This design was run with a modified .lib file in place of the original IHP SG13G2 PDK's. Gate delays, capacitances and power were changed (see the excerpt below), so these are not the results of the original IHP SG13G2. The PDK's .lef, .gds and wire RC files are unchanged.

### config.mk
export PLATFORM = ihp-sg13g2
export DESIGN_NAME = muldiv_sequencer_flat
export DESIGN_NICKNAME = d
export VERILOG_FILES = /design/src/rtl/mips_defs.sv /design/src/rtl/muldiv_sequencer_if.sv /design/src/rtl/md_iter_core.sv /design/src/rtl/muldiv_sequencer.sv /design/src/flat_wrapper.sv
export SDC_FILE = /design/constraint.sdc
export NUM_CORES = 1
export LEC_CHECK = 0
export BUFFER_PORTS_ARGS = -buffer_cell sg13g2_buf_2
export CAP_MARGIN = 20
export CORE_UTILIZATION = 47
export CTS_CLUSTER_SIZE = 4
export DETAILED_ROUTE_END_ITERATION = 12
export LIB_FILES = /design/modified/sg13g2_stdcell_typ_1p20V_25C.lib
export PLACE_DENSITY = 0.67
export SLEW_MARGIN = 20
export SYNTH_ARGS = -nofsm -noshare
export SYNTH_HDL_FRONTEND = slang
export SYNTH_HIERARCHICAL = 1
export SYNTH_SLANG_ARGS = --single-unit
### constraint.sdc
create_clock -name CLK -period 2.4 [get_ports CLK]
set_input_delay 0.36 -clock CLK [delete_from_list [all_inputs] [get_ports CLK]]
set_output_delay 0.36 -clock CLK [all_outputs]
set_load 0.05 [all_outputs]
### src/rtl/mips_defs.sv
// Shared MIPS decode constants for the HI/LO unit, hazard unit and control unit.
// Also holds the multiply/divide sequencer state type and small decode helpers.
package mips_defs;

  localparam logic [5:0] OP_R_TYPE   = 6'b000000;

  localparam logic [5:0] FUNCT_MFHI  = 6'b010000;
  localparam logic [5:0] FUNCT_MTHI  = 6'b010001;
  localparam logic [5:0] FUNCT_MFLO  = 6'b010010;
  localparam logic [5:0] FUNCT_MTLO  = 6'b010011;
  localparam logic [5:0] FUNCT_MULT  = 6'b011000;
  localparam logic [5:0] FUNCT_MULTU = 6'b011001;
  localparam logic [5:0] FUNCT_DIV   = 6'b011010;
  localparam logic [5:0] FUNCT_DIVU  = 6'b011011;

  typedef enum logic [1:0] {
    MD_IDLE = 2'd0,
    MD_RUN  = 2'd1,
    MD_FIN  = 2'd2
  } md_state_t;

  function automatic logic is_muldiv(input logic [5:0] funct);
    return (funct == FUNCT_MULT) || (funct == FUNCT_MULTU) ||
           (funct == FUNCT_DIV)  || (funct == FUNCT_DIVU);
  endfunction

  // True when a decode-stage instruction reads or writes HI/LO.
  function automatic logic uses_hilo(input logic [5:0] op, input logic [5:0] funct);
    return (op == OP_R_TYPE) &&
           (is_muldiv(funct) || (funct == FUNCT_MFHI) || (funct == FUNCT_MFLO) ||
            (funct == FUNCT_MTHI) || (funct == FUNCT_MTLO));
  endfunction

endpackage

### src/rtl/muldiv_sequencer_if.sv
// Pipeline-side connection of the multiply/divide sequencer.
// ID_EX_Start is a valid-only strobe: it is taken when the unit is idle; while
// Busy, MD_Stall holds the producer off, and a Start seen then is dropped.
interface muldiv_sequencer_if #(parameter int WIDTH = 32);
  logic             ID_EX_Start;
  logic [5:0]       ID_EX_Funct;
  logic [WIDTH-1:0] ID_EX_A;
  logic [WIDTH-1:0] ID_EX_B;
  logic [5:0]       IF_ID_OP;
  logic [5:0]       IF_ID_Funct;
  logic             MD_Stall;
  logic             Busy;
  logic [WIDTH-1:0] HI;
  logic [WIDTH-1:0] LO;

  modport master (
    output ID_EX_Start, ID_EX_Funct, ID_EX_A, ID_EX_B, IF_ID_OP, IF_ID_Funct,
    input  MD_Stall, Busy, HI, LO
  );

  modport slave (
    input  ID_EX_Start, ID_EX_Funct, ID_EX_A, ID_EX_B, IF_ID_OP, IF_ID_Funct,
    output MD_Stall, Busy, HI, LO
  );
endinterface

### src/rtl/md_iter_core.sv
// One-bit-per-step datapath: shift-add multiply or restoring divide on unsigned
// magnitudes. {hi, lo} ends as the product, or as {remainder, quotient}.
module md_iter_core #(
  parameter int WIDTH = 32
) (
  input  logic             clk,
  input  logic             rst_n,
  input  logic             load,
  input  logic             step,
  input  logic             is_div,
  input  logic [WIDTH-1:0] a,
  input  logic [WIDTH-1:0] b,
  output logic [WIDTH-1:0] hi,
  output logic [WIDTH-1:0] lo
);

  logic [WIDTH-1:0] op_b;
  logic [WIDTH:0]   add_sum;
  logic [WIDTH:0]   shifted;
  logic [WIDTH:0]   diff;

  // The partial remainder is shifted one bit wider, so the borrow of the trial
  // subtract decides the quotient bit.
  always_comb begin
    add_sum = {1'b0, hi} + (lo[0] ? {1'b0, op_b} : '0);
    shifted = {hi, lo[WIDTH-1]};
    diff    = shifted - {1'b0, op_b};
  end

  always_ff @(posedge clk) begin
    if (!rst_n) begin
      op_b <= '0;
      hi   <= '0;
      lo   <= '0;
    end else if (load) begin
      op_b <= b;
      hi   <= '0;
      lo   <= a;
    end else if (step) begin
      if (!is_div) begin
        hi <= add_sum[WIDTH:1];
        lo <= {add_sum[0], lo[WIDTH-1:1]};
      end else if (!diff[WIDTH]) begin
        hi <= diff[WIDTH-1:0];
        lo <= {lo[WIDTH-2:0], 1'b1};
      end else begin
        hi <= shifted[WIDTH-1:0];
        lo <= {lo[WIDTH-2:0], 1'b0};
      end
    end
  end

endmodule

### src/rtl/muldiv_sequencer.sv
// HI/LO owner beside EX: sequences iterative MULT/MULTU/DIV/DIVU, handles
// MTHI/MTLO and raises the combinational HI/LO stall for the hazard unit.
module muldiv_sequencer
  import mips_defs::*;
#(
  parameter int WIDTH = 32
) (
  input  logic                 CLK,
  input  logic                 RST_n,
  muldiv_sequencer_if.slave    md,
  output md_state_t            state_dbg
);

  localparam int              CNT_W = $clog2(WIDTH);
  localparam logic [CNT_W-1:0] LAST = CNT_W'(WIDTH - 1);

  md_state_t        state, state_nx;
  logic [CNT_W-1:0] cnt;
  logic             load, step, busy;
  logic             op_div, neg_q, neg_r, div_zero;
  logic [WIDTH-1:0] a_raw, hi_q, lo_q;
  logic [WIDTH-1:0] core_hi, core_lo, abs_a, abs_b, fin_hi, fin_lo;
  logic             op_signed;
  logic             accept;

  assign accept    = md.ID_EX_Start && is_muldiv(md.ID_EX_Funct);
  assign op_signed = (md.ID_EX_Funct == FUNCT_MULT) || (md.ID_EX_Funct == FUNCT_DIV);
  assign abs_a     = (op_signed && md.ID_EX_A[WIDTH-1]) ? -md.ID_EX_A : md.ID_EX_A;
  assign abs_b     = (op_signed && md.ID_EX_B[WIDTH-1]) ? -md.ID_EX_B : md.ID_EX_B;

  always_ff @(posedge CLK) begin
    if (!RST_n) state <= MD_IDLE;
    else        state <= state_nx;
  end

  always_comb begin
    state_nx = state;
    load     = 1'b0;
    step     = 1'b0;
    case (state)
      MD_IDLE: if (accept) begin
        load     = 1'b1;
        state_nx = MD_RUN;
      end
      MD_RUN: begin
        step = 1'b1;
        if (cnt == LAST) state_nx = MD_FIN;
      end
      MD_FIN:  state_nx = MD_IDLE;
      default: state_nx = MD_IDLE;
    endcase
  end

  // Divide by zero bypasses sign correction and returns the raw dividend.
  always_comb begin
    fin_hi = core_hi;
    fin_lo = core_lo;
    if (!op_div) begin
      if (neg_q) {fin_hi, fin_lo} = -{core_hi, core_lo};
    end else if (div_zero) begin
      fin_hi = a_raw;
      fin_lo = '1;
    end else begin
      if (neg_q) fin_lo = -core_lo;
      if (neg_r) fin_hi = -core_hi;
    end
  end

  always_ff @(posedge CLK) begin
    if (!RST_n) begin
      cnt      <= '0;
      op_div   <= 1'b0;
      neg_q    <= 1'b0;
      neg_r    <= 1'b0;
      div_zero <= 1'b0;
      a_raw    <= '0;
      hi_q     <= '0;
      lo_q     <= '0;
    end else begin
      if (load) begin
        cnt      <= '0;
        op_div   <= (md.ID_EX_Funct == FUNCT_DIV) || (md.ID_EX_Funct == FUNCT_DIVU);
        neg_q    <= op_signed && (md.ID_EX_A[WIDTH-1] ^ md.ID_EX_B[WIDTH-1]);
        neg_r    <= op_signed && md.ID_EX_A[WIDTH-1];
        div_zero <= (md.ID_EX_B == '0);
        a_raw    <= md.ID_EX_A;
      end else if (step) begin
        cnt <= cnt + CNT_W'(1);
      end
      if (state == MD_IDLE && md.ID_EX_Start && md.ID_EX_Funct == FUNCT_MTHI) hi_q <= md.ID_EX_A;
      if (state == MD_IDLE && md.ID_EX_Start && md.ID_EX_Funct == FUNCT_MTLO) lo_q <= md.ID_EX_A;
      if (state == MD_FIN) begin
        hi_q <= fin_hi;
        lo_q <= fin_lo;
      end
    end
  end

  md_iter_core #(.WIDTH(WIDTH)) u_core (
    .clk    (CLK),
    .rst_n  (RST_n),
    .load   (load),
    .step   (step),
    .is_div (op_div),
    .a      (abs_a),
    .b      (abs_b),
    .hi     (core_hi),
    .lo     (core_lo)
  );

  assign busy        = (state != MD_IDLE);
  assign md.Busy     = busy;
  assign md.HI       = hi_q;
  assign md.LO       = lo_q;
  assign md.MD_Stall = (busy || accept) && uses_hilo(md.IF_ID_OP, md.IF_ID_Funct);
  assign state_dbg   = state;

endmodule

### src/flat_wrapper.sv
// flat-port wrapper written by rule: the top's interface ports become plain ports
module muldiv_sequencer_flat import mips_defs::*;
#(
  parameter int WIDTH = 32
)
  (CLK, RST_n, state_dbg, md_ID_EX_Start, md_ID_EX_Funct, md_ID_EX_A, md_ID_EX_B, md_IF_ID_OP, md_IF_ID_Funct, md_MD_Stall, md_Busy, md_HI, md_LO);
  muldiv_sequencer_if #(.WIDTH(WIDTH)) md_i ();
  input  logic CLK;
  input  logic RST_n;
  output md_state_t state_dbg;
  input wire logic [$bits(md_i.ID_EX_Start)-1:0] md_ID_EX_Start;
  input wire logic [$bits(md_i.ID_EX_Funct)-1:0] md_ID_EX_Funct;
  input wire logic [$bits(md_i.ID_EX_A)-1:0] md_ID_EX_A;
  input wire logic [$bits(md_i.ID_EX_B)-1:0] md_ID_EX_B;
  input wire logic [$bits(md_i.IF_ID_OP)-1:0] md_IF_ID_OP;
  input wire logic [$bits(md_i.IF_ID_Funct)-1:0] md_IF_ID_Funct;
  output wire logic [$bits(md_i.MD_Stall)-1:0] md_MD_Stall;
  output wire logic [$bits(md_i.Busy)-1:0] md_Busy;
  output wire logic [$bits(md_i.HI)-1:0] md_HI;
  output wire logic [$bits(md_i.LO)-1:0] md_LO;
  assign md_i.ID_EX_Start = md_ID_EX_Start;
  assign md_i.ID_EX_Funct = md_ID_EX_Funct;
  assign md_i.ID_EX_A = md_ID_EX_A;
  assign md_i.ID_EX_B = md_ID_EX_B;
  assign md_i.IF_ID_OP = md_IF_ID_OP;
  assign md_i.IF_ID_Funct = md_IF_ID_Funct;
  assign md_MD_Stall = md_i.MD_Stall;
  assign md_Busy = md_i.Busy;
  assign md_HI = md_i.HI;
  assign md_LO = md_i.LO;
  muldiv_sequencer #(.WIDTH(WIDTH)) u_core (.CLK(CLK), .RST_n(RST_n), .md(md_i), .state_dbg(state_dbg));
endmodule
### ihp-sg13g2_excerpts/config.mk
# From ihp-sg13g2/config.mk (excerpt)
# A value set with ?= is a default, which the design's own settings replace.
export DONT_USE_CELLS += \
sg13g2_lgcp_1 \
sg13g2_sighold \
sg13g2_slgcp_1 \
sg13g2_dfrbp_2
export CORE_MARGIN ?= 17.5
export PLACE_DENSITY ?= 0.65
export MIN_ROUTING_LAYER    ?= Metal2
export MAX_ROUTING_LAYER    ?= Metal5
### ihp-sg13g2_excerpts/tech.lef
# From ihp-sg13g2/lef/sg13g2_tech.lef (excerpt)
LAYER Metal2
  TYPE ROUTING ;
  DIRECTION VERTICAL ;
  PITCH 0.48 ;
  WIDTH 0.20 ;
END Metal2
LAYER Metal3
  TYPE ROUTING ;
  DIRECTION HORIZONTAL ;
  PITCH 0.42 ;
  WIDTH 0.20 ;
END Metal3
LAYER Metal4
  TYPE ROUTING ;
  DIRECTION VERTICAL ;
  PITCH 0.48 ;
  WIDTH 0.20 ;
END Metal4
LAYER Metal5
  TYPE ROUTING ;
  DIRECTION HORIZONTAL ;
  PITCH 0.42 ;
  WIDTH 0.20 ;
END Metal5
# From ihp-sg13g2/lef/sg13g2_stdcell.lef (excerpt)
SITE CoreSite
  CLASS CORE ;
  SIZE 0.48 BY 3.78 ;
END CoreSite
### ihp-sg13g2_excerpts/setRC.tcl
# From ihp-sg13g2/setRC.tcl (excerpt)
# Resistance in kohm and capacitance in pF, per um of wire. Final timing uses extracted values instead.
set_layer_rc -layer Metal2 -resistance 2.53519E-03 -capacitance 1.69121E-04
set_layer_rc -layer Metal3 -resistance 1.54329E-03 -capacitance 1.82832E-04
set_layer_rc -layer Metal4 -resistance 6.31424E-04 -capacitance 1.66454E-04
set_layer_rc -layer Metal5 -resistance 6.84051E-04 -capacitance 8.57431E-05
set_wire_rc -signal -resistance 2.07259E-03 -capacitance 1.73072E-04
set_wire_rc -clock -resistance 2.48603E-03 -capacitance 1.44812E-04
### ihp-sg13g2_excerpts/modified/cells.lib
/* modified .lib (not the original values) */
/* Excerpt of the modified library that the flow read. Cells: for some kinds of gate, the type with
   the most total area after synthesis (run 1). It also covers part of the worst setup path after
   synthesis (run 1). Some of that path's arcs have their delay table, with only the index points
   near the path's slews and loads. Where several tables fit an arc's edges, the slowest sets its
   delay; tables that set no delay on this path are left out. The other tables are samples, cut to
   their first index points. Other cells, attributes and tables are omitted. */
/* /design/modified/sg13g2_stdcell_typ_1p20V_25C.lib (modified) */
library (sg13g2_stdcell_typ_1p20V_25C) {
  delay_model : table_lookup;
  capacitive_load_unit (1,pf);
  leakage_power_unit : "1pW";
  time_unit : "1ns";
  voltage_unit : "1V";
  input_threshold_pct_fall : 50;
  input_threshold_pct_rise : 50;
  nom_voltage : 1.2;
  output_threshold_pct_fall : 50;
  output_threshold_pct_rise : 50;
  slew_lower_threshold_pct_fall : 20;
  slew_lower_threshold_pct_rise : 20;
  slew_upper_threshold_pct_fall : 80;
  slew_upper_threshold_pct_rise : 80;
  power_lut_template (POWER_7x7ds1) {
    variable_1 : input_transition_time;
    variable_2 : total_output_net_capacitance;
  }
  lu_table_template (TIMING_DELAY_7x7ds1) {
    variable_1 : input_net_transition;
    variable_2 : total_output_net_capacitance;
  }
  power_lut_template (passive_POWER_7x1ds1) {
    variable_1 : input_transition_time;
  }
  cell (sg13g2_a21oi_1) {
    area : 9.072;
    cell_leakage_power : 195.756;
    pin (Y) {
      direction : "output";
      function : "!((A1*A2)+B1)";
      timing () {
        related_pin : "A2";
        timing_sense : negative_unate;
        timing_type : combinational;
        cell_fall (TIMING_DELAY_7x7ds1) {
          index_1 ("0.0186, 0.0966, 0.174");
          index_2 ("0.001, 0.0234");
          values ( \
            "0.0515972, 0.163127", \
            "0.0855797, 0.207188", \
            "0.107918, 0.245349" \
          );
        }
      }
    }
    pin (A1) {
      direction : "input";
      capacitance : 0.00319476;
    }
    pin (A2) {
      direction : "input";
      capacitance : 0.00323246;
    }
    pin (B1) {
      direction : "input";
      capacitance : 0.00305099;
    }
  }
  cell (sg13g2_and2_1) {
    area : 9.072;
    cell_leakage_power : 284.853;
    pin (X) {
      direction : "output";
      function : "(A*B)";
    }
    pin (A) {
      direction : "input";
      capacitance : 0.00226288;
    }
    pin (B) {
      direction : "input";
      capacitance : 0.00225715;
    }
  }
  cell (sg13g2_and3_2) {
    area : 12.7008;
    pin (X) {
      direction : "output";
      function : "(A*B*C)";
      timing () {
        related_pin : "B";
        timing_sense : positive_unate;
        timing_type : combinational;
        cell_fall (TIMING_DELAY_7x7ds1) {
          index_1 ("0.0186, 0.0966, 0.174");
          index_2 ("0.001, 0.0468, 0.078");
          values ( \
            "0.0751651, 0.138696, 0.172969", \
            "0.113611, 0.177902, 0.212358", \
            "0.1411, 0.207381, 0.242047" \
          );
        }
      }
    }
    pin (A) {
      direction : "input";
      capacitance : 0.00227347;
    }
    pin (B) {
      direction : "input";
      capacitance : 0.00224632;
    }
    pin (C) {
      direction : "input";
      capacitance : 0.00224978;
    }
  }
  cell (sg13g2_buf_1) {
    area : 7.2576;
    cell_leakage_power : 153.341;
    pin (X) {
      direction : "output";
      function : "A";
    }
    pin (A) {
      direction : "input";
      capacitance : 0.00201442;
    }
  }
  cell (sg13g2_buf_16) {
    area : 45.36;
    pin (X) {
      direction : "output";
      function : "A";
      timing () {
        related_pin : "A";
        timing_sense : positive_unate;
        timing_type : combinational;
        cell_rise (TIMING_DELAY_7x7ds1) {
          index_1 ("0.0186, 0.0966, 0.174");
          index_2 ("0.001, 0.3744");
          values ( \
            "0.0682829, 0.158529", \
            "0.114204, 0.205907", \
            "0.143992, 0.238154" \
          );
        }
      }
    }
    pin (A) {
      direction : "input";
      capacitance : 0.0151744;
    }
  }
  cell (sg13g2_dfrbpq_1) {
    area : 48.9888;
    cell_leakage_power : 888.298;
    pin (Q) {
      direction : "output";
      function : "IQ";
      timing () {
        related_pin : "CLK";
        timing_sense : non_unate;
        timing_type : rising_edge;
        cell_rise (TIMING_DELAY_7x7ds1) {
          index_1 ("0.0186, 0.0966");
          index_2 ("0.001, 0.0234");
          values ( \
            "0.15006, 0.212694", \
            "0.186128, 0.249314" \
          );
        }
      }
    }
    pin (CLK) {
      direction : "input";
      capacitance : 0.00301895;
      internal_power () {
        rise_power (passive_POWER_7x1ds1) {
          index_1 ("0.0186, 0.0966, 0.174");
          values ( \
            "0.0125934, 0.012153, 0.0121831" \
          );
        }
      }
    }
    pin (D) {
      direction : "input";
      capacitance : 0.00154739;
    }
    pin (RESET_B) {
      direction : "input";
      capacitance : 0.00554446;
    }
    ff (IQ,IQN) {
      clear : "RESET_B'";
      clocked_on : "CLK";
      next_state : "D";
    }
  }
  cell (sg13g2_inv_1) {
    area : 5.4432;
    cell_leakage_power : 124.116;
    pin (Y) {
      direction : "output";
      function : "!(A)";
      timing () {
        related_pin : "A";
        timing_sense : negative_unate;
        timing_type : combinational;
        cell_rise (TIMING_DELAY_7x7ds1) {
          index_1 ("0.0186, 0.0966");
          index_2 ("0.001, 0.0234");
          values ( \
            "0.0187139, 0.0772562", \
            "0.0362484, 0.115915" \
          );
        }
      }
    }
    pin (A) {
      direction : "input";
      capacitance : 0.00346961;
    }
  }
  cell (sg13g2_mux2_1) {
    area : 18.144;
    cell_leakage_power : 620.774;
    pin (X) {
      direction : "output";
      function : "(!S*A0)+(S*A1)";
      timing () {
        related_pin : "A0";
        timing_sense : positive_unate;
        timing_type : combinational;
        cell_rise (TIMING_DELAY_7x7ds1) {
          index_1 ("0.0186, 0.0966, 0.174");
          index_2 ("0.001, 0.0234, 0.039");
          values ( \
            "0.0824283, 0.156109, 0.202423", \
            "0.119481, 0.193509, 0.239924", \
            "0.144695, 0.219655, 0.266219" \
          );
        }
      }
    }
    pin (A0) {
      direction : "input";
      capacitance : 0.00247469;
    }
    pin (A1) {
      direction : "input";
      capacitance : 0.0025673;
    }
    pin (S) {
      direction : "input";
      capacitance : 0.00449478;
    }
  }
  cell (sg13g2_nand2_1) {
    area : 7.2576;
    cell_leakage_power : 103.182;
    pin (Y) {
      direction : "output";
      function : "!(A*B)";
      internal_power () {
        related_pin : "B";
        rise_power (POWER_7x7ds1) {
          index_1 ("0.0186, 0.0966");
          index_2 ("0.001, 0.0234, 0.039");
          values ( \
            "0.00191815, 0.00206323, 0.00203896", \
            "0.00176814, 0.00192937, 0.00193448" \
          );
        }
      }
    }
    pin (A) {
      direction : "input";
      capacitance : 0.00282821;
    }
    pin (B) {
      direction : "input";
      capacitance : 0.00291856;
    }
  }
  cell (sg13g2_nand3b_1) {
    area : 12.7008;
    pin (Y) {
      direction : "output";
      function : "!(!A_N*B*C)";
      timing () {
        related_pin : "A_N";
        timing_sense : positive_unate;
        timing_type : combinational;
        cell_fall (TIMING_DELAY_7x7ds1) {
          index_1 ("0.0966, 0.174");
          index_2 ("0.001, 0.0234");
          values ( \
            "0.152947, 0.348805", \
            "0.180527, 0.37649" \
          );
        }
      }
    }
    pin (A_N) {
      direction : "input";
      capacitance : 0.00217811;
    }
    pin (B) {
      direction : "input";
      capacitance : 0.00291363;
    }
    pin (C) {
      direction : "input";
      capacitance : 0.00293004;
    }
  }
  cell (sg13g2_nor2_1) {
    area : 7.2576;
    cell_leakage_power : 190.724;
    pin (Y) {
      direction : "output";
      function : "!(A+B)";
    }
    pin (A) {
      direction : "input";
      capacitance : 0.00276702;
    }
    pin (B) {
      direction : "input";
      capacitance : 0.00265634;
    }
  }
  cell (sg13g2_nor2_2) {
    area : 10.8864;
    pin (Y) {
      direction : "output";
      function : "!(A+B)";
      timing () {
        related_pin : "A";
        timing_sense : negative_unate;
        timing_type : combinational;
        cell_rise (TIMING_DELAY_7x7ds1) {
          index_1 ("0.0186, 0.0966");
          index_2 ("0.001, 0.0234");
          values ( \
            "0.036243, 0.0977068", \
            "0.0577099, 0.125946" \
          );
        }
      }
    }
    pin (A) {
      direction : "input";
      capacitance : 0.00528102;
    }
    pin (B) {
      direction : "input";
      capacitance : 0.00509993;
    }
  }
  cell (sg13g2_o21ai_1) {
    area : 9.072;
    cell_leakage_power : 230.485;
    pin (Y) {
      direction : "output";
      function : "!((A1+A2)*B1)";
      timing () {
        related_pin : "A1";
        timing_sense : negative_unate;
        timing_type : combinational;
        cell_rise (TIMING_DELAY_7x7ds1) {
          index_1 ("0.0186, 0.0966, 0.174");
          index_2 ("0.001, 0.0234, 0.039");
          values ( \
            "0.0795414, 0.266116, 0.393871", \
            "0.113464, 0.304678, 0.43277", \
            "0.135522, 0.33768, 0.466241" \
          );
        }
      }
      internal_power () {
        related_pin : "B1";
        rise_power (POWER_7x7ds1) {
          index_1 ("0.0186, 0.0966, 0.174");
          index_2 ("0.001, 0.0234");
          values ( \
            "0.00224398, 0.00292447", \
            "0.00204077, 0.00261173", \
            "0.00223724, 0.00242005" \
          );
        }
      }
    }
    pin (A1) {
      direction : "input";
      capacitance : 0.00357384;
    }
    pin (A2) {
      direction : "input";
      capacitance : 0.00354104;
    }
    pin (B1) {
      direction : "input";
      capacitance : 0.00340221;
    }
  }
  cell (sg13g2_or2_1) {
    area : 9.072;
    cell_leakage_power : 157.406;
    pin (X) {
      direction : "output";
      function : "(A+B)";
      timing () {
        related_pin : "A";
        timing_sense : positive_unate;
        timing_type : combinational;
        cell_fall (TIMING_DELAY_7x7ds1) {
          index_1 ("0.0186, 0.0966, 0.174");
          index_2 ("0.001, 0.0234");
          values ( \
            "0.123329, 0.20931", \
            "0.162377, 0.249452", \
            "0.189651, 0.278965" \
          );
        }
      }
    }
    pin (A) {
      direction : "input";
      capacitance : 0.00320937;
    }
    pin (B) {
      direction : "input";
      capacitance : 0.00298626;
    }
  }
  cell (sg13g2_tiehi) {
    area : 7.2576;
    cell_leakage_power : 76.0666;
    pin (L_HI) {
      direction : "output";
      function : "1";
    }
  }
  cell (sg13g2_xnor2_1) {
    area : 14.5152;
    cell_leakage_power : 257.092;
    pin (Y) {
      direction : "output";
      function : "!(A^B)";
      timing () {
        related_pin : "B";
        timing_sense : positive_unate;
        timing_type : combinational;
        when : "A";
        cell_rise (TIMING_DELAY_7x7ds1) {
          index_1 ("0.0186, 0.0966");
          index_2 ("0.001, 0.0234, 0.039");
          values ( \
            "0.0830477, 0.164573, 0.216799", \
            "0.122404, 0.205768, 0.258479" \
          );
        }
      }
    }
    pin (A) {
      direction : "input";
      capacitance : 0.00663371;
    }
    pin (B) {
      direction : "input";
      capacitance : 0.00600421;
    }
  }
}
The following results are with the modified .lib, not the original.
# Yosys cells after proc, flatten, opt, wreduce, memory -nomap -nowiden

Index checks and enable logic that the tools add are counted.

Output and inout port bits: 68
Bits in registers: 203
Word-level logic and storage cells: 99
Input port bits: 85

Bitwise operators: 2
Add/sub/neg operators: 8
Reduce and logical (&&, ||, !) cells: 31
Multiplexer cells: 27
Equal/unequal tests: 19

Operator list:

| cell                                                 | number |
|---|---|
| 2-to-1 mux 32 bit                                    | 20 |
| negator 32 bit                                       | 4 |
| equality test 6 x 5 -> 1 bit (second input constant) | 14 |
| negator 64 bit                                       | 1 |
| adder 32 x 33 -> 33 bit                              | 1 |
| subtractor 33 x 32 -> 33 bit                         | 1 |
| logical NOT 32 bit                                   | 1 |
| logical OR 1 bit                                     | 13 |
| logical AND 1 bit                                    | 9 |
| nonzero test 2 bit                                   | 4 |
| logical NOT 6 bit                                    | 1 |
| adder 5 x 1 -> 5 bit (second input constant)         | 1 |
| equality test 5 bit (second input constant)          | 1 |
| 2-to-1 mux 1 bit                                     | 4 |
| 2-to-1 mux 2 bit                                     | 2 |
| != test 2 x 1 -> 1 bit (second input constant)       | 2 |
| case mux 2 bit (2 select lines)                      | 1 |
| equality test 2 x 1 -> 1 bit (second input constant) | 1 |
| equality test 2 bit (second input constant)          | 1 |
| logical NOT 2 bit                                    | 1 |
| AND reduction 2 bit                                  | 1 |
| OR reduction 2 bit                                   | 1 |
| inverter 1 bit                                       | 1 |
| bitwise XOR 1 bit                                    | 1 |

# Logic depth before layout (Yosys ltp)

Gate-level depths: netlist (run 1).

Word-level depth: 10
Mapped depth: 18
Mapped depth without buffers: 13

# Cells and area by module

Netlist (run 1), hierarchy kept.

By module, submodules not included:

| module           | instances | seq. area each (sq um) | area each (sq um) | cells each |
|---|---|---|---|---|
| muldiv_sequencer | 1         | 5241.8                 | 17668.4           | 1343 |
| md_iter_core     | 1         | 4702.9                 | 17255.4           | 1397 |

# Worst setup path before layout (run 1)

No wires, ideal clock.

Kind: flip-flop to flip-flop
From: register u_core.u_core.op_b[1]
To: register u_core.u_core.hi[6]
Data required time: 2284 ps
Clock period less this slack: 2686 ps
Stages on the path, launching flop included: 19
Setup slack: -286 ps
Arrival time: 2570 ps
Buffers on the path: 5
Library setup time: 116 ps
Cells stage by stage: dfrbpq_1 > buf_16 > nand2b_2 > a221oi_1 > nand3b_1 > nand4_1 > buf_4 > nand4_1 > buf_4 > and4_2 > or4_2 > and3_2 > or2_1 > buf_8 > buf_16 > nor2_2 > xnor2_1 > a21oi_1 > a21o_1

Longest elaborated chain between the ends: 3
Elaborated cells between the ends (all ways): 5
Classes of those cells: add/sub: 2; mux: 3

Ends and longest elaborated chain:

| item                                                              | line                                   | text |
|---|---|---|
| start, declared                                                   | md_iter_core.sv:17                     | `logic [WIDTH-1:0] op_b;` |
| start signal, assigned                                            | md_iter_core.sv:32                     | `op_b <= '0;` |
| start signal, assigned                                            | md_iter_core.sv:36                     | `op_b <= b;` |
| 2-to-1 mux 32 bit or subtractor 33 x 32 -> 33 bit (tied branches) | md_iter_core.sv:25, md_iter_core.sv:27 |  |
| adder 32 x 33 -> 33 bit or 2-to-1 mux 32 bit (tied branches)      | md_iter_core.sv:25, md_iter_core.sv:43 |  |
| 2-to-1 mux 32 bit (*)                                             | md_iter_core.sv:40                     | `if (!is_div) begin` |
| end signal, assigned                                              | md_iter_core.sv:41                     | `hi <= add_sum[WIDTH:1];` |
| end signal, assigned                                              | md_iter_core.sv:44                     | `hi <= diff[WIDTH-1:0];` |
| end signal, assigned                                              | md_iter_core.sv:47                     | `hi <= shifted[WIDTH-1:0];` |
| end, declared                                                     | md_iter_core.sv:13                     | `output logic [WIDTH-1:0] hi,` |

Every way passes the cells marked *; elsewhere a longest branch is shown, timed or not.
A chain may end at the register's enable or synchronous reset.

# Worst setup path in the final report (run 1)

From: register u_core.u_core.lo[0]
To: register u_core.u_core.hi[26]

Longest elaborated chain between the ends: 3

Ends and longest elaborated chain:

| item                    | line               | text |
|---|---|---|
| start, declared         | md_iter_core.sv:14 | `output logic [WIDTH-1:0] lo` |
| start signal, assigned  | md_iter_core.sv:42 | `lo <= {add_sum[0], lo[WIDTH-1:1]};` |
| start signal, assigned  | md_iter_core.sv:45 | `lo <= {lo[WIDTH-2:0], 1'b1};` |
| start signal, assigned  | md_iter_core.sv:48 | `lo <= {lo[WIDTH-2:0], 1'b0};` |
| 2-to-1 mux 32 bit       | md_iter_core.sv:25 | `add_sum = {1'b0, hi} + (lo[0] ? {1'b0, op_b} : '0);` |
| adder 32 x 33 -> 33 bit | md_iter_core.sv:25 |  |
| 2-to-1 mux 32 bit       | md_iter_core.sv:40 |  |

No other way between the ends.

# Cells and area after synthesis (run 1), for the excerpt's cell types

Instances and area:

| library cell     | number | total area (sq um) |
|---|---|---|
| dfrbpq_1         | 203    | 9944.7 |
| o21ai_1          | 368    | 3338.5 |
| nand2_1          | 331    | 2402.3 |
| xnor2_1          | 152    | 2206.3 |
| a21oi_1          | 213    | 1932.3 |
| buf_1            | 214    | 1553.1 |
| mux2_1           | 81     | 1469.7 |
| nor2_1           | 172    | 1248.3 |
| and2_1           | 113    | 1025.1 |
| inv_1            | 99     | 538.9 |
| or2_1            | 35     | 317.5 |
| nand3b_1         | 18     | 228.6 |
| buf_16           | 5      | 226.8 |
| nor2_2           | 5      | 54.4 |
| tiehi            | 2      | 14.5 |
| and3_2           | 1      | 12.7 |
| other types (26) | 728    | 8410.0 |
| total            | 2740   | 34923.9 |

# Slew, load and delay along the worst setup path after synthesis (run 1)

No wires, ideal clock.

Kind: flip-flop to flip-flop
Clock arrival at the launching flip-flop: 0.0000 ns

Arcs:

| library cell | pins     | transitions  | input slew (ns) | output load (pF) | cell delay (ns) | output arrival (ns) |
|---|---|---|---|---|---|---|
| dfrbpq_1     | CLK to Q | rise to rise | 0.0000          | 0.0154           | 0.1817          | 0.1817 |
| buf_16       | A to X   | rise to rise | 0.0696          | 0.0265           | 0.1046          | 0.2863 |
| nand2b_2     | A_N to Y | rise to rise | 0.0280          | 0.0063           | 0.1143          | 0.4006 |
| a221oi_1     | B1 to Y  | rise to fall | 0.0442          | 0.0117           | 0.1216          | 0.5222 |
| nand3b_1     | A_N to Y | fall to fall | 0.1386          | 0.0079           | 0.2280          | 0.7502 |
| nand4_1      | C to Y   | fall to rise | 0.1393          | 0.0034           | 0.1194          | 0.8697 |
| buf_4        | A to X   | rise to rise | 0.0839          | 0.0144           | 0.1426          | 1.0123 |
| nand4_1      | B to Y   | rise to fall | 0.0421          | 0.0032           | 0.1368          | 1.1490 |
| buf_4        | A to X   | fall to fall | 0.1242          | 0.0127           | 0.1427          | 1.2917 |
| and4_2       | A to X   | fall to fall | 0.0351          | 0.0067           | 0.0887          | 1.3804 |
| or4_2        | A to X   | fall to fall | 0.0290          | 0.0084           | 0.3355          | 1.7159 |
| and3_2       | B to X   | fall to fall | 0.0814          | 0.0113           | 0.1206          | 1.8364 |
| or2_1        | A to X   | fall to fall | 0.0348          | 0.0075           | 0.1565          | 1.9929 |
| buf_8        | A to X   | fall to fall | 0.0556          | 0.0314           | 0.1116          | 2.1044 |
| buf_16       | A to X   | fall to fall | 0.0347          | 0.0364           | 0.0941          | 2.1985 |
| nor2_2       | A to Y   | fall to rise | 0.0284          | 0.0060           | 0.0530          | 2.2515 |
| xnor2_1      | B to Y   | rise to rise | 0.0510          | 0.0033           | 0.1078          | 2.3592 |
| a21oi_1      | A2 to Y  | rise to fall | 0.0763          | 0.0027           | 0.0859          | 2.4451 |
| a21o_1       | B1 to X  | fall to fall | 0.0522          | 0.0016           | 0.1247          | 2.5698 |

Arrival time: 2.5698 ns
Data required time: 2.2840 ns
Setup slack: -0.2858 ns

The following results are with the modified .lib, not the original.
==> key figures, run 1 <==
Worst setup path
  – Startpoint types: flip-flop
  – Cell count of the worst reg-to-reg path: 18
  – Worst Path Max Fanout: 7
  – Worst EP required: 2.71 ns
  – Reg2reg end: u_core/u_core/hi[26]$_SDFFE_PP0P_
  – CP Launch Point: u_core/u_core/lo[0]$_SDFFE_PN0P_
  – Critical path type: flip-flop to flip-flop
  – Capturing element type of the critical path: flip-flop
  – CP endpoint: u_core/u_core/hi[26]$_SDFFE_PP0P_
  – Delay of the slowest cell on the worst path: 0.22 ns
  – Worst R2R Setup Slack: -0.44 ns
  – CP max stage cell: mux2_1
  – Crit path cell chain: buf_8, buf_8, nand2_2, xor2_1, nand2b_2, buf_2, nor4_2, a221oi_1, buf_2, or2_1, buf_1, nand2_1, a22oi_1, o21ai_1, mux2_1, xnor2_1, a22oi_1, a21oi_1
  – R2R Path Start: u_core/u_core/lo[0]$_SDFFE_PN0P_
  – CP arrival: between 3 and 4 ns

Placed design
  – Placer's final routability congestion estimate: around 0.54
  – Detailed Place HPWL: ~79 mm
  – Pre-CTS WS: -0.4933 ns
  – Inst Count DP: approximately 3400
  – Port Buf Inserts: 149

Layout
  – Fillcell total: 4155
  – # diodes: 0
  – Share of cells above drive strength 1: a little under an eighth
  – Post-Route Utilization: between 50% and 60%
  – Non-filler cells, final: 3522
  – Synth-to-layout area growth: 24.42%
  – Layout net count: 3598

Die
  – Die W: 307.6 µm
  – Rows: 71
  – Die Y: 307.6 µm
  – Die ar.: approximately 95000 µm²
  – Tap Cells: 0
  – Initial Util: 47.82%
  – Core box area: 73040 µm²
  – # IOs: 153

Clock tree
  – Worst-path clk slew: ~0.03 ns
  – CTS buffer count: 60
  – CTS max path bufs: 3
  – H-Tree Level Count: 3
  – CTS tree: done
  – Number of buffers inserted by hold repair at cts: 0
  – Clock sink count: roughly 200
  – Clk Latency, worst-skew pair: 0.44 ns
  – Clock Tree Root: buf_8

GRT
  – Initial antenna violation count: 0
  – Vias in the first global route: 21195
  – Largest net degree at the start of global routing: 9
  – First-pass GRT wire length: about 150 mm
  – Global route total overflow: 0
  – GRT Total Usage: between 10% and 20%

Synthesis
  – Gate Count Post-Synth: between 2000 and 3000
  – Netlist cell types: 42
  – Post-synth top area cell: dfrbpq_1
  – Largest cells by area after synthesis: dfrbpq_1 (28%), o21ai_1 (9.6%), nand2_1 (6.9%), xnor2_1 (6.3%), a21oi_1 (5.5%)
  – Synth Cell Area: 34930 µm²
  – Synth Register Bits: slightly above 200
  – Yosys warnings: 5
  – Post-synth top flop: dfrbpq_1
  – Seq/Total Area, Yosys: 28.48%
  – Synth top area share: between 20% and 30%
  – Mean post-synth cell area: 12.75 µm²

Detailed routing
  – Detailed Route WL: 97.98 mm
  – Routed via count: 22359
  – Remaining antenna violation count after routing: 0
  – Iter 0 DRT Violations: 1948
  – First drt pass iteration count: 5
  – DRC errors left: 0
  – WL per Instance: between 20 and 30 µm
  – Post-DR vias/cell: 6.348

Worst hold path
  – Worst hold-check path type: input port to flip-flop

Timing
  – Unrepaired setup endpoints after global routing: true
  – Pins over their fanout limit: 0
  – Final count of pins violating max slew: 0
  – Final setup margin: -0.4359 ns
  – Final Cycle Share: 118.2%
  – FMAX: between 300 and 400 MHz
  – Setup-failing EPs final: 33
  – Clock period minus worst slack: 2.836 ns
  – Worst slew pin tran: 0.5286 ns
  – Final hold violations: 0
  – Slew Limit Headroom: 78.92%
  – Clk_skew: 0.02908 ns

Power and ir drop
  – Comb pwr share: between 10% and 20%
  – Pint: approximately 8.7 mW
  – Flop pwr share: between 40% and 50%
  – Net switching power: 2.271 mW
  – Leakage power: roughly 2900 nW
  – Switching Share: 20.66%
  – Clock power frac: around two fifths
  – Power density over the cells: 252.9 nW/µm²
  – Maximum vdd ir drop: 12.01 mV

Run
  – Max-cap viol count: 0

Status
  – Failing checks: negative setup slack
  – Status: complete, but fails checks
cell type report:
cell class / instances / area, µm² / share of cell area [%]
Sequential cell: 203 / 9956 / 22.91
Clock buffer: 71 / 2803 / 6.451
Tie cell: 203 / 1473 / 3.390
Inverter: 99 / 538.9 / 1.240
Multi-Input combinational cell: 2135 / 21860 / 50.30
Timing Repair Buffer: 811 / 6826 / 15.71
timing repair:
| action | CTS | global route |
|---|---|---|
| endpoints found under the setup margin | 36 | 55 |
| setup buffers | 23 | 22 |
| pin swaps | 40 | 58 |
| resized for setup | 37 | 57 |
synth_stat cells, types with 2 or more instances:
| library cell | number |
|---|---|
| or4_1 | 12 |
| buf_2 | 49 |
| a21oi_2 | 6 |
| nor2b_1 | 48 |
| and2_1 | 113 |
| nor2_1 | 172 |
| buf_16 | 5 |
| tiehi | 2 |
| nor4_1 | 32 |
| and3_1 | 16 |
| nor3_2 | 2 |
| dfrbpq_1 | 203 |
| a22oi_1 | 40 |
| buf_8 | 10 |
| nor2_2 | 5 |
| and4_1 | 15 |
| xor2_1 | 71 |
| nand3b_1 | 18 |
| or3_1 | 20 |
| a221oi_1 | 61 |
| buf_1 | 214 |
| xnor2_1 | 152 |
| nand2_1 | 331 |
| inv_1 | 99 |
| nor3_1 | 72 |
| a21o_1 | 31 |
| mux2_1 | 81 |
| nor4_2 | 11 |
| a21oi_1 | 213 |
| o21ai_1 | 368 |
| buf_4 | 23 |
| nand4_1 | 44 |
| nand3_1 | 100 |
| nand2b_1 | 59 |
| or2_1 | 35 |
cell usage in the layout (no fill, tap or decap), types with 34 or more instances in the layout:
| cell | count |
|---|---|
| dfrbpq_1 | 197 |
| and2_1 | 113 |
| a21oi_1 | 205 |
| a221oi_1 | 61 |
| tiehi | 203 |
| nor2_1 | 163 |
| buf_16 | 58 |
| buf_8 | 36 |
| nor2b_1 | 46 |
| nand2_1 | 313 |
| nand4_1 | 44 |
| a22oi_1 | 40 |
| o21ai_1 | 368 |
| mux2_1 | 81 |
| nor3_1 | 67 |
| or2_1 | 34 |
| buf_1 | 566 |
| xnor2_1 | 152 |
| nand3_1 | 100 |
| inv_1 | 99 |
| nand2b_1 | 58 |
| xor2_1 | 71 |
| buf_2 | 217 |
state kept, by name, indices dropped and copies added, names as in the netlist:
register and count:
u_core/a_raw 32, u_core/md.HI 32, u_core/md.LO 32, u_core/u_core/hi 32
u_core/u_core/lo 32, u_core/u_core/op_b 32, u_core/cnt 5, u_core/state_dbg 2
u_core/div_zero 1, u_core/neg_q 1, u_core/neg_r 1, u_core/op_div 1
worst min-delay path by stage:
stage               slack (ns)  cells after the start                               end                        from
finish                    0.20                      3      u_core/a_raw[5]$_SDFFE_PN0P_               md_ID_EX_A[5]
global route              0.17                      3      u_core/a_raw[4]$_SDFFE_PN0P_               md_ID_EX_A[4]
CTS                       0.16                      3      u_core/a_raw[5]$_SDFFE_PN0P_               md_ID_EX_A[5]
detailed placement        0.28                      1  u_core/state_dbg[1]$_SDFFE_PN0P_  u_core/cnt[4]$_SDFFE_PP0P_
global placement          0.28                      1  u_core/state_dbg[1]$_SDFFE_PN0P_  u_core/cnt[4]$_SDFFE_PP0P_
floorplan                 0.27                      1  u_core/state_dbg[1]$_SDFFE_PN0P_  u_core/cnt[4]$_SDFFE_PP0P_
power by group through the flow:
stage | logic [mW] | registers (mW) | clock network, mW
after CTS | 1.28 | 5.31 | 4.32
final | 1.35 | 5.31 | 4.32
after floorplan | 0.869 | 5.36 | 0
after global routing | 1.46 | 5.32 | 4.50
after global placement | 1.21 | 5.36 | 0
after detailed placement | 1.24 | 5.36 | 0
cells by family after synthesis:
logic type                count (synthesis)  share of synthesized area (%)
other                                     2                        0.04156
muxes                                    81                          4.208
AOI/OAI and AO/OA                       720                          20.29
buffers and inverters                   400                          9.544
xor gates and xnor gates                223                          9.268
DFF                                     203                          28.48
and+or+nand+nor                        1111                          28.17
critical path: cells and delay by family, from the launching register on:
kind	cells	cell delay, ns
muxes	1	0.22
xor gates and xnor gates	2	0.27
and+or+nand+nor	5	0.71
AOI/OAI and AO/OA	5	0.71
buffers and inverters	5	0.61
DFF	1	0.19
metrics by stage:
step | power [mW] | setup TNS (ns) | instance area, µm² | hold slack (ns)
6_report | 10.99 | -11.70 | 43450 | 0.2035
5_1_grt | 11.27 | -17.19 | 43450 | 0.1672
4_1_cts | 10.92 | -10.81 | 43070 | 0.1615
3_5_place_dp | 6.599 | -13.52 | 39910 | 0.2795
3_3_place_gp | 6.567 | -10.25 | 39900 | 0.2790
2_1_floorplan | 6.224 | -3.868 | 36450 | 0.2705
metal layers:
metal   global-route usage, %  up-vias  routed length (µm)
Metal5                0.05101        -                 287
Metal4                 0.7899       30                7518
Metal3                  21.32     1180               44180
Metal2                  31.67    10251               45990
Metal1                      -    10898                   -
Note: power is estimated with default switching activity, not from simulation.
==> run 2: changes to the inputs <==
PLACE_DENSITY = 0.65   (was 0.67)
clock period = 3.55 ns   (was 2.4 ns; I/O delays follow)
The following results are with the modified .lib, not the original.
==> run 2 against run 1 <==
Net effect: the run now ends clean; final cell count fell by 10%; sequential power decreased by 32%; first-iteration DRC count is 4.7% lower; register-to-register slack gained 0.69 ns; worst hold slack better by 0.086 ns; maximum frequency fell by 14%; count of clock-buffer cells in the layout decreased by 5; sequential share of layout area rose by 2.0 points.
==> key figures, run 2 (same netlist as run 1, synthesis figures left out) <==
Detailed routing
  – First drt pass iteration count: 5
  – Metal2 WL: 43.84 mm
  – Iter 0 DRT Violations: 1857
  – Detailed Route WL: 93.37 mm
  – Remaining antenna violation count after routing: 0
  – Routed via count: 20795
  – Routed wl Metal3: 42.33 mm
  – Metal4 wire length: 7.044 mm
  – WL per Instance: between 20 and 30 µm
  – DRC errors left: 0
  – Post-DR vias/cell: 6.593

Clock tree
  – Worst-path clk slew: 0.03 ns
  – Clk Latency, worst-skew pair: ~0.43 ns
  – H-Tree Level Count: 3
  – CTS buffer count: 60
  – CTS tree: done
  – Post-CTS setup buffers: 0
  – CTS max path bufs: 3
  – Clock Tree Root: buf_8
  – Post-cts resize count: 0
  – Clock sink count: 203
  – Number of buffers inserted by hold repair at cts: 0

Layout
  – # diodes: 0
  – Post-Route Utilization: between 50 and 60%
  – Synth-to-layout area growth: 14.40%
  – Most frequent cells in the layout: o21ai_1 (368), nand2_1 (331), buf_1 (289)
  – Share of cells above drive strength 1: 8.117%
  – Layout net count: 3235
  – Most common cell after layout, fill and taps aside: o21ai_1

Power and ir drop
  – Flop pwr share: about half
  – Comb pwr share: 10.8%
  – Clock power frac: 39.8%
  – Pint: 5.800 mW
  – Switching Share: 20.20%
  – Power density over the cells: about 180 nW/µm²
  – Net switching power: 1.469 mW
  – Leakage power: 3113 nW
  – Maximum vdd ir drop: 4.708 mV

Timing
  – Pins over their fanout limit: 0
  – Setup-failing EPs final: 0
  – Unrepaired setup endpoints after global routing: false
  – Final count of pins violating max slew: 0
  – Final Cycle Share: 92.87%
  – Worst Hold Slack: slightly below 0.3 ns
  – Final setup margin: 0.2530 ns
  – FMAX: 303.3 MHz
  – Setup TNS Final: 0 ns
  – Clock period minus worst slack: 3.297 ns
  – Worst slew pin tran: 0.6738 ns
  – Slew Limit Headroom: 73.13%
  – Final hold violations: 0
  – Clk_skew: 0.02301 ns

Die
  – Die ar.: 94610 µm²
  – Die Y: between 300 and 400 µm
  – Tap Cells: 0
  – Core box area: 73040 µm²
  – Rows: 71
  – # IOs: about 150
  – Die W: 307.6 µm
  – Initial Util: 47.82%

Worst setup path
  – Worst Path Max Fanout: 7
  – Delay of the slowest cell on the worst path: 0.34 ns
  – CP Launch Point: u_core/u_core/op_b[1]$_SDFFE_PN0P_
  – Cell count of the worst reg-to-reg path: 14
  – Worst EP required: 3.83 ns
  – Crit path cell chain: nand2b_2, a221oi_1, nand3b_1, nand4_1, buf_1, nand4_1, nand4_1, a21oi_2, a21o_1, nand4_1, o21ai_1, xnor2_1, mux2_1, o21ai_1
  – Most frequent CP cell: nand4_1
  – R2R Path Start: u_core/u_core/op_b[1]$_SDFFE_PN0P_
  – CP endpoint: u_core/u_core/hi[23]$_SDFFE_PP0P_
  – Worst R2R Setup Slack: 0.25 ns
  – CP max stage cell: a221oi_1
  – Reg2reg end: u_core/u_core/hi[23]$_SDFFE_PP0P_
  – Critical path type: flip-flop to flip-flop
  – Capturing element type of the critical path: flip-flop
  – Startpoint types: flip-flop
  – CP arrival: 3.58 ns

GRT
  – Global route total overflow: 0
  – First-pass GRT wire length: roughly 140 mm
  – Vias in the first global route: 19951
  – GRT Total Usage: 12.62%
  – Largest net degree at the start of global routing: 9
  – Initial antenna violation count: 0

Placed design
  – Placer's final routability congestion estimate: roughly 0.5
  – Port Buf Inserts: approximately 150
  – Detailed Place HPWL: between 70 and 80 mm
  – Pre-CTS WS: between 0.1 and 0.15 ns

Worst hold path
  – Min-delay src: u_core/cnt[4]$_SDFFE_PP0P_
  – Worst hold-check path type: flip-flop to flip-flop

Run
  – Max-cap viol count: 0

Status
  – Status: finished, final reports clean
[run 2: critical path, delay by kind of cell, from the launching register on]
family	cells	cell delay, ns
AND/OR/NAND/NOR	6	1.41
AO/OA/AOI/OAI	5	1.03
flip-flops	1	0.23
buffers and inverters	1	0.20
multiplexers	1	0.15
XOR/XNOR	1	0.14
[run 2: worst min-delay path by stage]
| stage | end | slack (ns) | depth (start not counted) |
|---|---|---|---|
| 6_report | u_core/state_dbg[1]$_SDFFE_PN0P_ | 0.29 | 1 |
| 5_1_grt | u_core/state_dbg[1]$_SDFFE_PN0P_ | 0.30 | 1 |
| 4_1_cts | u_core/state_dbg[1]$_SDFFE_PN0P_ | 0.29 | 1 |
| 3_5_place_dp | u_core/state_dbg[1]$_SDFFE_PN0P_ | 0.28 | 1 |
| 3_3_place_gp | u_core/state_dbg[1]$_SDFFE_PN0P_ | 0.28 | 1 |
| 2_1_floorplan | u_core/state_dbg[1]$_SDFFE_PN0P_ | 0.27 | 1 |
[run 2: cell type report]
type                       count  area, µm²
fill                        4309      33090
multi-input combinational   2135      21630
sequential                   203       9945
timing repair buffer         448       3598
clock buffer                  66       2767
tie                          203       1473
inverter                      99      538.9
[run 2: per-layer routing]
metal | global-route usage (%) | up-vias | part of all wire [%]
Metal5 | 0 | - | 0.17
Metal4 | 0.9560 | 20 | 7.5
Metal3 | 20.49 | 965 | 45
Metal2 | 29.99 | 9645 | 47
Metal1 | - | 10165 | -
[run 2: metrics by stage]
step	instances	cell area [µm²]	power [mW]
floorplan	2941	36380	4.195
global placement	3087	37180	4.376
detailed placement	3087	37180	4.390
CTS	3153	39950	7.262
global route	3154	39950	7.458
finish	3154	39950	7.272
[run 2: power by group through the flow]
| stage | Clock (mW) | Combinational, mW | Sequential, mW |
|---|---|---|---|
| after global routing | 3.01 | 0.852 | 3.60 |
| after detailed placement | 0 | 0.762 | 3.63 |
| final | 2.89 | 0.784 | 3.60 |
| after global placement | 0 | 0.749 | 3.63 |
| after floorplan | 0 | 0.574 | 3.62 |
| after CTS | 2.90 | 0.765 | 3.59 |
